$ cat src/rtl/fetch_unit.sv
// Instruction fetch stage: PC generation, credit-limited imem requests, and an
// in-order instruction buffer towards decode with redirect flush.
module fetch_unit #(
  parameter logic [31:0] RESET_PC   = 32'h0000_0000,
  parameter int          FIFO_DEPTH = 2
) (
  input  logic        clk_i,
  input  logic        rst_i,
  output logic        imem_req_o,
  output logic [31:0] imem_addr_o,
  input  logic        imem_gnt_i,
  input  logic        imem_rvalid_i,
  input  logic [31:0] imem_rdata_i,
  input  logic        redirect_i,
  input  logic [31:0] redirect_pc_i,
  output logic        instr_valid_o,
  input  logic        instr_ready_i,
  output logic [31:0] instr_o,
  output logic [31:0] pc_o
);

  localparam int PTR_W = $clog2(FIFO_DEPTH);
  localparam int CNT_W = PTR_W + 1;

  typedef enum logic {BOOT, RUN} state_t;

  state_t             state_q, state_d;
  logic [31:0]        pc_q;
  logic [CNT_W-1:0]   out_q;
  logic [CNT_W-1:0]   disc_q;
  logic [CNT_W-1:0]   cnt_p1;
  logic [PTR_W-1:0]   wr_p1, rd_p1;
  logic [PTR_W-1:0]   tag_wr_p0, tag_rd_p0;

  logic [31:0]        tag_pc_p0  [FIFO_DEPTH];
  logic [31:0]        fifo_pc_p1 [FIFO_DEPTH];
  logic [31:0]        fifo_ins_p1[FIFO_DEPTH];

  logic               issue, rsp, push, pop, credit;
  logic [CNT_W:0]     inflight;
  logic [31:0]        target_pc;

  assign inflight  = {1'b0, cnt_p1} + {1'b0, out_q};
  assign credit    = inflight < (CNT_W+1)'(FIFO_DEPTH);
  assign target_pc = redirect_pc_i & 32'hFFFF_FFFC;

  assign imem_req_o    = (state_q == RUN) && credit && !redirect_i;
  assign imem_addr_o   = pc_q;
  assign issue         = imem_req_o && imem_gnt_i;
  // A response with nothing outstanding (e.g. left over from before a reset) is ignored.
  assign rsp           = imem_rvalid_i && (out_q != '0);
  assign push          = rsp && (disc_q == '0) && !redirect_i;
  assign instr_valid_o = (cnt_p1 != '0);
  assign pop           = instr_valid_o && instr_ready_i;
  assign instr_o       = instr_valid_o ? fifo_ins_p1[rd_p1] : '0;
  assign pc_o          = instr_valid_o ? fifo_pc_p1[rd_p1]  : '0;

  always_ff @(posedge clk_i or posedge rst_i) begin
    if (rst_i) state_q <= BOOT;
    else       state_q <= state_d;
  end

  always_comb begin
    state_d = state_q;
    case (state_q)
      BOOT:    state_d = RUN;
      RUN:     state_d = RUN;
      default: state_d = BOOT;
    endcase
  end

  // Request stage (p0): PC, outstanding/discard accounting, PC tag queue
  always_ff @(posedge clk_i or posedge rst_i) begin
    if (rst_i) begin
      pc_q      <= RESET_PC;
      out_q     <= '0;
      disc_q    <= '0;
      tag_wr_p0 <= '0;
      tag_rd_p0 <= '0;
    end else begin
      out_q     <= out_q + CNT_W'(issue) - CNT_W'(rsp);
      tag_wr_p0 <= tag_wr_p0 + PTR_W'(issue);
      tag_rd_p0 <= tag_rd_p0 + PTR_W'(rsp);
      if (redirect_i) begin
        pc_q   <= target_pc;
        disc_q <= out_q - CNT_W'(rsp);
      end else begin
        if (issue) pc_q <= pc_q + 32'd4;
        if (rsp && disc_q != '0) disc_q <= disc_q - 1'b1;
      end
    end
  end

  always_ff @(posedge clk_i) begin
    if (issue) tag_pc_p0[tag_wr_p0] <= pc_q;
  end

  // Buffer stage (p1): instruction FIFO towards decode
  always_ff @(posedge clk_i or posedge rst_i) begin
    if (rst_i) begin
      cnt_p1 <= '0;
      wr_p1  <= '0;
      rd_p1  <= '0;
    end else if (redirect_i) begin
      cnt_p1 <= '0;
      wr_p1  <= '0;
      rd_p1  <= '0;
    end else begin
      cnt_p1 <= cnt_p1 + CNT_W'(push) - CNT_W'(pop);
      wr_p1  <= wr_p1 + PTR_W'(push);
      rd_p1  <= rd_p1 + PTR_W'(pop);
    end
  end

  always_ff @(posedge clk_i) begin
    if (push) begin
      fifo_pc_p1[wr_p1]  <= tag_pc_p0[tag_rd_p0];
      fifo_ins_p1[wr_p1] <= imem_rdata_i;
    end
  end

`ifndef SYNTHESIS
  rvalid_needs_request: assert property (@(posedge clk_i) disable iff (rst_i)
    !(imem_rvalid_i && state_q == RUN && out_q == '0));
`endif

endmodule

$ cat config.mk
export PLATFORM = ihp-sg13g2
export DESIGN_NAME = fetch_unit
export DESIGN_NICKNAME = d
export VERILOG_FILES = /design/src/rtl/fetch_unit.sv
export SDC_FILE = /design/constraint.sdc
export NUM_CORES = 1
export LEC_CHECK = 0
export BUFFER_PORTS_ARGS = -buffer_cell sg13g2_buf_1
export CORE_UTILIZATION = 62
export DETAILED_ROUTE_END_ITERATION = 6
export PLACE_DENSITY_LB_ADDON = 0.12
export SLEW_MARGIN = 10
export SYNTH_ARGS = -nofsm -noshare
export SYNTH_HDL_FRONTEND = slang
export SYNTH_SLANG_ARGS = --single-unit
$ cat constraint.sdc
create_clock -name clk_i -period 3.4 [get_ports clk_i]
set_clock_uncertainty 0.15 [all_clocks]
set_input_delay 0.34 -clock clk_i [delete_from_list [all_inputs] [get_ports clk_i]]
set_output_delay 0.34 -clock clk_i [all_outputs]
set_load 0.005 [all_outputs]
# Yosys cells after proc, flatten, opt, wreduce, memory -nomap -nowiden
# Memories as Yosys holds them, arrays and structs flattened.
# Cells that the tools add are included.
# totals
register_bits	43
mem_bits_rw	192
inputBits	70
output_inout_bits	98
wordCells	53
memories	3
# classes
addsub	12
n_lt_le_gt_ge	1
n_mux	13
reduce_logical	15
# memory_table
memory	words	width	rd	rd_clocked_by_memory_dff	write_ports	line_no	text
fifo_ins_p1	2	32	1	0	1	37	logic [31:0] fifo_ins_p1[FIFO_DEPTH];
fifo_pc_p1	2	32	1	0	1	36	logic [31:0] fifo_pc_p1 [FIFO_DEPTH];
tag_pc_p0	2	32	1	0	1	35	logic [31:0] tag_pc_p0 [FIFO_DEPTH];
# ops
cell	count
32-bit 2-to-1 mux	4
32-bit by 3-bit adder with 32-bit output, second input constant	1
2-bit nonzero test	5
1-bit logical AND	8
1-bit 2-to-1 mux	6
2-bit 2-to-1 mux	3
2-bit by 1-bit subtractor with 2-bit output	3
1-bit adder	4
2-bit by 1-bit adder with 2-bit output	2
2-bit by 2-bit adder with 3-bit output	1
3-bit by 2-bit < comparator with 1-bit output, second input constant	1
2-bit logical NOT	1
2-bit by 1-bit subtractor with 2-bit output, second input constant	1
1-bit logical NOT	1

# Longest topological paths before layout
# Gate-level depths: netlist (run 1).
# depth
word_depth	7
ltp_mapped	10

# Worst setup path before layout (run 1)
# OpenSTA, ideal clock, no wires.
# synth_timing
kind	register -> register
start	register pc_q[10] (netlist: imem_addr_o[10])
end	register pc_q[23] (netlist: imem_addr_o[23])
t_arrival_ps	1301
setup_slack_ps	1827
stages_incl_launch_ff	9
path_buffers	3
cell_sequence	dfrbpq_1 -> buf_16 -> nand4_1 -> buf_4 -> nor4_2 -> and3_1 -> buf_8 -> and3_1 -> mux2_1
# synth_between
elab_chain_len	3
# synth_lines
item	line_no	text
start: declaration	28	logic [31:0] pc_q;
start signal: assignment	85	pc_q <= target_pc;
start signal: assignment	88	if (issue) pc_q <= pc_q + 32'd4;
32-bit by 3-bit adder with 32-bit output	88	
32-bit 2-to-1 mux	88	
32-bit 2-to-1 mux	84	if (redirect_i) begin
# No other way between the ends. The select of a mux whose other input is x is not followed.
# A chain may end at the register's enable or synchronous reset.

# Worst setup path after layout (run 1)
# layout_timing
start	register pc_q[4] (netlist: imem_addr_o[4])
end	register pc_q[12] (netlist: imem_addr_o[12])
# The elaborated chain is that of the path after synthesis.

==> impl_metrics.py, run 1 <==
metrics = {
    "run_status": {
        "outcome": "finished clean",
    },
    "cells_and_area": {
        "fillCellCount": 1307,
        "n_antenna_cell": 0,
        "final_util_pct": 76.5,
        "drive_gt1_share_pct": 3.27,
        "final_common_cell": "buf_1",
        "fin_nets": 1534,
        "syn2layout_area_growth_pct": 20.3,
        "final_cell_mix": "buf_1, dfrbpq_1, tiehi, a21oi_1, mux2_1",
    },
    "floorplan": {
        "dieArea_um2": 45300,
        "coreArea_um2": 30900,
        "die_w_um": 213,
        "io_pins": 168,
        "tap-cell-count": 0,
        "start_util_pct": 63.6,
        "die_y_um": 213,
        "rows": 46,
    },
    "timing": {
        "slew-limit-headroom_pct": 80.6,
        "hold_viol_final": 0,
        "drv_slew": 0,
        "fin_crit_sh_pct": 63.7,
        "finalCriticalPeriod_ns": 2.17,
        "rsz0062_at_grt": "no",
        "drv_fanout": 0,
        "setup_tns_ns": 0,
        "fmax_ghz": 0.462,
        "setup_viol": 0,
        "worst_slew_pin_slew_ns": 0.487,
        "fin_hold_ws_ns": 0.0759,
    },
    "clocking": {
        "cts_resized": 0,
        "cts_root_buf": "buf_8",
        "htreeDepth": 3,
        "clkTransAtPathRegs_ns": 0.03,
        "clock_latency_ns": 0.29,
        "clockBufferDepth": 3,
        "cts_setup_buffers": 0,
        "hold_buffers": 0,
        "cts_made_buffers": 38,
        "clkSinkCount": 225,
        "cts_tree": "done",
    },
    "grt": {
        "grt_pass1_vias": 8479,
        "grt_max_degree": 9,
        "grt_pass1_wl_mm": 56.1,
        "grt.total_usage_pct": 10.5,
        "antenna_found_initial": 0,
        "grt.overflow.total": 0,
    },
    "yosys": {
        "postSynthCellCount": 1065,
        "yosysSeqAreaShare_pct": 56.1,
        "synth_cell_types": 34,
        "ys_warn_count": 1,
        "synthFlopType": "dfrbpq_1",
        "syn-cell-area_um2": 19600,
        "synth-seq-cells": 225,
        "syn_area_per_cell_um2": 18.4,
    },
    "worst_hold_path": {
        "hold_path_depth": 3,
        "hold_class": "input port to register",
    },
    "setup_path": {
        "arrival_ns": 2.17,
        "r2r_cells": 7,
        "path_delay_family": "simple AND/OR/NAND/NOR gates",
        "cp_max_fo": 8,
        "worstPathBufferInverterCount": 2,
        "cp.depth": 7,
        "crit_path_end_kind": "register",
        "crit_type": "register to register",
        "cp_common_cell": "buf_1",
        "startpoint_type": "register",
        "cpMaxStageDelayCell": "nor4_1",
        "crit_chain": "nand4_1 > nor4_1 > buf_1 > buf_1 > nand2_1 > o21ai_1 > nand3_1",
        "cpPeakStageDelay_ns": 0.45,
        "cp.required_ns": 3.40,
    },
    "detailed_routing": {
        "vias_per_cell": 5.55,
        "metal2Wirelength_mm": 18.6,
        "wl_metal4_um": 543,
        "drtIter0Drc": 416,
        "wl_mm": 35.9,
        "wire_per_inst_um": 24.4,
        "drt.antenna.violating_nets": 0,
        "wl_metal3_mm": 16.7,
        "firstDrtPassIters": 5,
        "vias": 8145,
        "drc": 0,
    },
    "placement": {
        "io_buffers": 161,
        "hpwlAfterDp_mm": 27.4,
        "globalplace.congestion": 0.545,
    },
    "flow_run": {
        "max-cap-violations": 0,
    },
    "pwr": {
        "p_per_area_nw_per_um2": 387,
        "p_leak_uw": 0.599,
        "ir_drop_mv": 3.31,
    },
}
==> power breakdown <==
group / switching (µW) / internal (µW)
Clock: 785 / 1600
Sequential: 366 / 5000
Combinational: 682 / 703
Total: 1830 / 7300
==> final cells by class <==
class	count	area [µm²]	share of cell area, %
sequential	225	11000	46.7
timing repair buffer	267	1940	8.21
inverter	21	116	0.491
tie	189	1370	5.81
clock buffer	42	1710	7.23
clock inverter	1	5.44	0.0230
multi-input combinational	722	7460	31.6
==> cells in the mapped netlist (all sizes together) (2+ instances only) <==
master  instances  area, µm²
nand2         110        798
buf            95       1020
nor2           83        602
o21ai          43        390
or3             2       25.4
nor2b          38        345
inv            21        116
a21oi         165       1500
and2            5       45.4
xnor2           6       87.1
a21o            2       25.4
nand3          23        209
nor3            9       81.6
a22oi          17        184
and3            6       76.2
nand3b          5       63.5
mux2          118       2140
nor4            3       54.4
dfrbpq        225      11000
nand2b         70        635
nand4          12        131
and4            2       29.0
==> tightest hold or removal path, stage by stage <==
cell and delay, ns:
buf_1 0.05, inv_1 0.04, o21ai_1 0.05
==> metrics by stage <==
step	worst slack [ns]	instance area, µm²	std cells	total power, µW
finish	1.23	23600	1467	9140
global route	1.07	23600	1467	9530
CTS	1.25	23600	1467	9170
detailed placement	1.07	21900	1424	6770
global placement	1.07	21900	1424	6680
floorplan	1.83	21000	1252	6330
==> final timing paths <==
check	start	end	slack, ns
hold reg to reg	tag_pc_p0[1][25]	tag_pc_p0[1][25]	0.13
hold / removal	redirect_pc_i[17]	imem_addr_o[17]	0.08
max in group asynchronous	rst_i	imem_addr_o[25]	2.22
setup reg to reg	imem_addr_o[4]	imem_addr_o[12]	1.23
setup / recovery	imem_addr_o[4]	imem_addr_o[12]	1.23
min in group asynchronous	rst_i	imem_addr_o[7]	0.28
==> sequential cells by signal, summed over array words and instances (netlist names), 2 cells and up <==
signal and count:
cnt_p1 2, disc_q 2, fifo_ins_p1 64, fifo_pc_p1 60, imem_addr_o 30, out_q 2, tag_pc_p0 60
==> cell families (layout without fill, tap and decap cells) <==
family / Yosys count / count (layout) / share of synthesized area [%]
xor+xnor: 7 / 7 / 0.518
compound gates: 227 / 227 / 10.7
other cells: 2 / 189 / 0.0739
simple gates: 370 / 370 / 15.9
mux: 118 / 118 / 10.9
buf+inv: 116 / 331 / 5.78
flops: 225 / 225 / 56.1
==> routing by layer <==
layer	global-route usage [%]	up-vias	part of all wire [%]
Metal1	-	4394	-
Metal2	25.5	3645	52
Metal3	17.3	106	47
Metal4	0	0	1.5
Metal5	0	-	0
(Power assumes the default switching activity.)
==> run 2, diff against run 1 <==
--- a/config.mk
+++ b/config.mk
@@ -6,7 +6,7 @@
 export NUM_CORES = 1
 export LEC_CHECK = 0
 export BUFFER_PORTS_ARGS = -buffer_cell sg13g2_buf_1
-export CORE_UTILIZATION = 62
+export CORE_UTILIZATION = 57
 export DETAILED_ROUTE_END_ITERATION = 6
 export PLACE_DENSITY_LB_ADDON = 0.12
 export SLEW_MARGIN = 10
==> constraint.sdc (replaced) <==
create_clock -name clk_i -period 2.1 [get_ports clk_i]
set_clock_uncertainty 0.15 [all_clocks]
set_input_delay 0.21 -clock clk_i [delete_from_list [all_inputs] [get_ports clk_i]]
set_output_delay 0.21 -clock clk_i [all_outputs]
set_load 0.005 [all_outputs]
==> run 2 against run 1 <==
Critical path depth fell by 1. Sequential share of layout area fell by 2.4 points. Clock-buffer cell count did not move. Largest power group unchanged. Largest cell class unchanged. Global-route usage fell by 0.37 points. Register-to-register slack got worse by 0.99 ns. Sequential power rose by 62%. Clock power rose by 62%.
==> impl_metrics.py, run 2 (synthesis results as in run 1) <==
metrics = {
    "run_status": {
        "outcome": "finished clean",
    },
    "grt": {
        "grt.total_usage_pct": 10.1,
        "grt_pass1_vias": 8894,
        "grt_max_degree": 9,
        "grt_pass1_wl_mm": 58.4,
        "antenna_found_initial": 0,
        "grt.overflow.total": 0,
    },
    "floorplan": {
        "die_w_um": 221,
        "die_y_um": 221,
        "rows": 48,
        "tap-cell-count": 0,
        "start_util_pct": 58.4,
        "coreArea_um2": 33600,
        "io_pins": 168,
        "dieArea_um2": 48700,
    },
    "setup_path": {
        "crit_type": "register to register",
        "startpoint_type": "register",
        "crit_path_end_kind": "register",
        "cp.required_ns": 2.12,
        "cp_max_fo": 8,
        "arrival_ns": 1.88,
    },
    "timing": {
        "worst_slew_pin_slew_ns": 0.410,
        "setup_tns_ns": 0,
        "fin_crit_sh_pct": 88.5,
        "setup_viol": 0,
        "fmax_ghz": 0.538,
        "hold_viol_final": 0,
        "drv_fanout": 0,
        "setup_ws_ns": 0.242,
        "slew-limit-headroom_pct": 83.7,
        "rsz0062_at_grt": "no",
        "finalCriticalPeriod_ns": 1.86,
        "drv_slew": 0,
    },
    "detailed_routing": {
        "vias": 8489,
        "drtIter0Drc": 320,
        "wl_mm": 37.2,
        "firstDrtPassIters": 4,
        "vias_per_cell": 5.47,
        "drc": 0,
        "drt.antenna.violating_nets": 0,
        "wire_per_inst_um": 24.0,
    },
    "clocking": {
        "clockBufferDepth": 3,
        "cts_root_buf": "buf_8",
        "hold_buffers": 58,
        "cts_resized": 0,
        "clkTransAtPathRegs_ns": 0.02,
        "cts_setup_buffers": 0,
        "clock_latency_ns": 0.29,
        "cts_tree": "done",
        "htreeDepth": 3,
        "clkSinkCount": 225,
        "cts_made_buffers": 38,
    },
    "cells_and_area": {
        "fin_nets": 1618,
        "syn2layout_area_growth_pct": 26.7,
        "final_cell_mix": "buf_1, dfrbpq_1, tiehi, a21oi_1, mux2_1",
        "final_common_cell": "buf_1",
        "reg_top3": "fifo_ins_p1 x64, fifo_pc_p1 x60, tag_pc_p0 x60",
        "largest_reg_flops": 64,
        "n_antenna_cell": 0,
        "stdcell_area_um2": 24900,
        "drive_gt1_share_pct": 4.13,
        "regMostFlops": "fifo_ins_p1",
        "final_cells": 1551,
    },
    "pwr": {
        "p_leak_uw": 0.730,
        "ir_drop_mv": 8.61,
        "p_per_area_nw_per_um2": 597,
    },
    "placement": {
        "hpwlAfterDp_mm": 27.8,
        "io_buffers": 161,
        "dp_slack_ns": 0.233,
        "place_area_um2": 22200,
        "globalplace.congestion": 0.555,
        "numPlacedInstances": 1450,
    },
    "worst_hold_path": {
        "hold_class": "input port to register",
    },
    "flow_run": {
        "max-cap-violations": 0,
    },
}
==> run 2: changes by cell type in the layout (fill, tap and decap cells not counted), sizes merged <==
cell         before  now
buf             309  335
dlygate4sd3       0   58
==> run 2: per-layer routing <==
| metal | vias to the layer above | global-route usage, % | wire [µm] |
|---|---|---|---|
| Metal3 | 126 | 16.8 | 17100 |
| Metal5 | - | 0 | 0 |
| Metal1 | 4575 | - | - |
| Metal2 | 3788 | 24.4 | 19300 |
| Metal4 | 0 | 0.0902 | 835 |
==> run 2: worst paths after layout <==
check / endpoint / slack (ns) / cells past startpoint / from
min in group asynchronous: cnt_p1[1] / 0.12 / 2 / rst_i
hold / removal: imem_addr_o[16] / 0.03 / 4 / redirect_pc_i[16]
setup reg to reg: imem_addr_o[23] / 0.24 / 6 / imem_addr_o[4]
setup / recovery: imem_addr_o[23] / 0.24 / 6 / imem_addr_o[4]
max in group asynchronous: imem_addr_o[16] / 1.20 / 4 / rst_i
hold reg to reg: tag_pc_p0[1][25] / 0.14 / 2 / tag_pc_p0[1][25]
==> run 2: critical path, stage by stage (launching register included) <==
cell and delay [ns]:
dfrbpq_1 0.26, nand4_1 0.20, nor4_1 0.36, buf_1 0.18
and3_1 0.24, and3_1 0.19, mux2_1 0.16
==> run 2: area by class of cell <==
| cell class | count | area [µm²] |
|---|---|---|
| Timing Repair Buffer | 351 | 3200 |
| Clock inverter | 1 | 5.44 |
| Sequential cell | 225 | 11000 |
| Tie cell | 189 | 1370 |
| Clock buffer | 42 | 1710 |
| Inverter | 21 | 116 |
| Multi-Input combinational cell | 722 | 7460 |
| Fill cell | 1408 | 8730 |
==> run 2: metrics by stage <==
step                utilization, %  hold WS, ns  power (µW)
CTS                           74.0      0.00390       14900
global placement              66.1        0.123       10900
detailed placement            66.1        0.127       11000
floorplan                        -        0.113       10200
global route                  74.0      0.00661       15500
finish                        74.0       0.0276       14900
==> run 2: power breakdown <==
| part | switching (µW) | internal, µW | total [µW] |
|---|---|---|---|
| logic | 1100 | 1220 | 2320 |
| registers | 596 | 8090 | 8690 |
| clock network | 1270 | 2590 | 3860 |
| total | 2960 | 11900 | 14900 |
==> run 3, diff against run 2 <==
--- a/config.mk
+++ b/config.mk
@@ -6,7 +6,7 @@
 export NUM_CORES = 1
 export LEC_CHECK = 0
 export BUFFER_PORTS_ARGS = -buffer_cell sg13g2_buf_1
-export CORE_UTILIZATION = 57
+export CORE_UTILIZATION = 49
 export DETAILED_ROUTE_END_ITERATION = 6
 export PLACE_DENSITY_LB_ADDON = 0.12
 export SLEW_MARGIN = 10
==> run 3 against run 2 <==
Critical path depth up 2. Worst hold slack lost 0.00073 ns. Wire length is 1.5% lower. Setup slack worse by 0.048 ns. Non-clock buffer count decreased by 6. Die area grew 14%. Global-route usage shrank 1.3 points. Clock-buffer cell count unchanged.
==> impl_metrics.py, run 3 (synthesis results as in run 1) <==
metrics = {
    "cells_and_area": {
        "final_cells": 1545,
        "final_common_cell": "buf_1",
        "largest_reg_flops": 64,
        "regMostFlops": "fifo_ins_p1",
        "final_cell_mix": "buf_1, dfrbpq_1, tiehi, a21oi_1, mux2_1",
        "drive_gt1_share_pct": 4.21,
        "fin_nets": 1612,
        "syn2layout_area_growth_pct": 26.3,
        "n_antenna_cell": 0,
        "reg_top3": "fifo_ins_p1 x64, fifo_pc_p1 x60, tag_pc_p0 x60",
        "fillCellCount": 1935,
        "regArea_um2": 11000,
        "multi_input_area_um2": 7460,
    },
    "pwr": {
        "p_leak_uw": 1.07,
        "p_int_uw": 11900,
        "p_per_area_nw_per_um2": 598,
        "ir_drop_mv": 8.66,
        "netSwitchingFraction_pct": 19.8,
        "combPwrFrac_pct": 15.4,
        "pwr-share-clk_pct": 26.1,
        "seqPwrFrac_pct": 58.5,
        "power.total_uw": 14800,
        "power_switching_uw": 2940,
    },
    "setup_path": {
        "crit_type": "input port to register",
        "worstPathBufferInverterCount": 4,
        "arrival_ns": 1.92,
        "startpoint_type": "input port",
        "cp_common_cell": "buf_1",
        "crit_path_end_kind": "register",
        "cpPeakStageDelay_ns": 0.35,
        "cpMaxStageDelayCell": "dlygate4sd3_1",
        "cp_max_fo": 8,
        "crit_chain": "dlygate4sd3_1 > buf_1 > o21ai_1 > nor4_2 > and2_1 > buf_8 > buf_1 > mux2_1",
        "path_delay_family": "buffers and inverters",
        "cp.required_ns": 2.12,
    },
    "detailed_routing": {
        "wl_metal4_um": 362,
        "wl_metal3_mm": 17.5,
        "metal2Wirelength_mm": 18.8,
        "wl_mm": 36.6,
        "drc": 0,
        "vias_per_cell": 5.28,
        "wire_per_inst_um": 23.7,
        "vias": 8154,
        "drt.antenna.violating_nets": 0,
        "firstDrtPassIters": 4,
        "drtIter0Drc": 322,
    },
    "placement": {
        "numPlacedInstances": 1443,
        "globalplace.congestion": 0.539,
        "io_buffers": 161,
        "hpwlAfterDp_mm": 28.1,
    },
    "timing": {
        "rsz0062_at_grt": "no",
        "slew-limit-headroom_pct": 85.3,
        "fmax_ghz": 0.524,
        "drv_slew": 0,
        "worst_slew_pin_slew_ns": 0.368,
        "fin_crit_sh_pct": 90.8,
        "drv_fanout": 0,
        "setup_viol": 0,
        "finalCriticalPeriod_ns": 1.91,
        "setup_tns_ns": 0,
        "hold_viol_final": 0,
    },
    "floorplan": {
        "die_y_um": 235,
        "io_pins": 168,
        "rows": 52,
        "dieArea_um2": 55300,
        "start_util_pct": 50.0,
        "coreArea_um2": 39200,
        "die_w_um": 235,
        "tap-cell-count": 0,
    },
    "clocking": {
        "clockBufferDepth": 3,
        "cts_resized": 0,
        "cts_made_buffers": 38,
        "cts_tree": "done",
        "htreeDepth": 3,
        "clkSinkCount": 225,
        "clock_latency_ns": 0.29,
        "clkTransAtPathRegs_ns": 0.02,
        "cts_root_buf": "buf_8",
    },
    "run_status": {
        "outcome": "finished clean",
    },
    "flow_run": {
        "max-cap-violations": 0,
    },
    "grt": {
        "antenna_found_initial": 0,
        "grt.total_usage_pct": 8.84,
        "grt_max_degree": 9,
        "grt.overflow.total": 0,
        "grt_pass1_wl_mm": 57.9,
        "grt_pass1_vias": 8833,
    },
    "worst_hold_path": {
        "hold_class": "input port to register",
    },
}
==> run 3: worst reg2reg max path, delay by kind of cell (launching register included) <==
kind / cells / stage delay [ns]
AOI/OAI and AO/OA: 1 / 0.13
buffers and inverters: 2 / 0.37
DFF: 1 / 0.26
and+or+nand+nor: 4 / 0.82
==> run 3: what timing repair did <==
action	CTS	global route
hold buffers	59	0
hold endpoints to repair	90	0
setup buffers	0	0
==> run 3: area by class of cell <==
cell class / count / area share [%]
Sequential cell: 225 / 44.4
Multi-Input combinational cell: 722 / 30.1
Timing Repair Buffer: 345 / 12.5
Clock buffer: 42 / 6.89
Tie cell: 189 / 5.53
Inverter: 21 / 0.468
Clock inverter: 1 / 0.0219
==> run 3: power groups by stage <==
stage / Combinational, µW / Sequential (µW) / Clock [µW]
after floorplan: 1730 / 8510 / 0
after global placement: 2170 / 8710 / 0
after detailed placement: 2230 / 8750 / 0
after CTS: 2320 / 8710 / 3910
after global routing: 2620 / 8830 / 4080
final: 2290 / 8680 / 3870
==> run 3: worst paths after layout <==
check | from | slack, ns | cells after the start | endpoint
setup / recovery | imem_rvalid_i | 0.19 | 8 | fifo_ins_p1[0][21]
hold / removal | redirect_pc_i[11] | 0.03 | 4 | imem_addr_o[11]
setup reg to reg | imem_addr_o[4] | 0.24 | 7 | imem_addr_o[28]
hold reg to reg | tag_pc_p0[1][23] | 0.13 | 2 | tag_pc_p0[1][23]
max in group asynchronous | rst_i | 1.21 | 4 | imem_addr_o[11]
min in group asynchronous | rst_i | 0.10 | 2 | imem_addr_o[24]
==> run 3: per-layer routing <==
| layer | track usage [%] | part of all wire, % | vias up |
|---|---|---|---|
| Metal1 | - | - | 4557 |
| Metal2 | 20.7 | 51 | 3538 |
| Metal3 | 15.2 | 48 | 59 |
| Metal4 | 0 | 0.99 | 0 |
| Metal5 | 0 | 0 | - |
==> run 3: metrics by stage <==
stage | hold WS [ns] | instance area, µm² | utilization (%) | setup slack, ns
6_report | 0.0268 | 24800 | 63.2 | 0.193
5_1_grt | 0.0175 | 24800 | 63.2 | 0.0581
4_1_cts | 0.00524 | 24800 | 63.2 | 0.180
3_5_place_dp | 0.127 | 22100 | 56.4 | 0.227
3_3_place_gp | 0.124 | 22100 | 56.4 | 0.251
2_1_floorplan | 0.113 | 21000 | - | 0.527
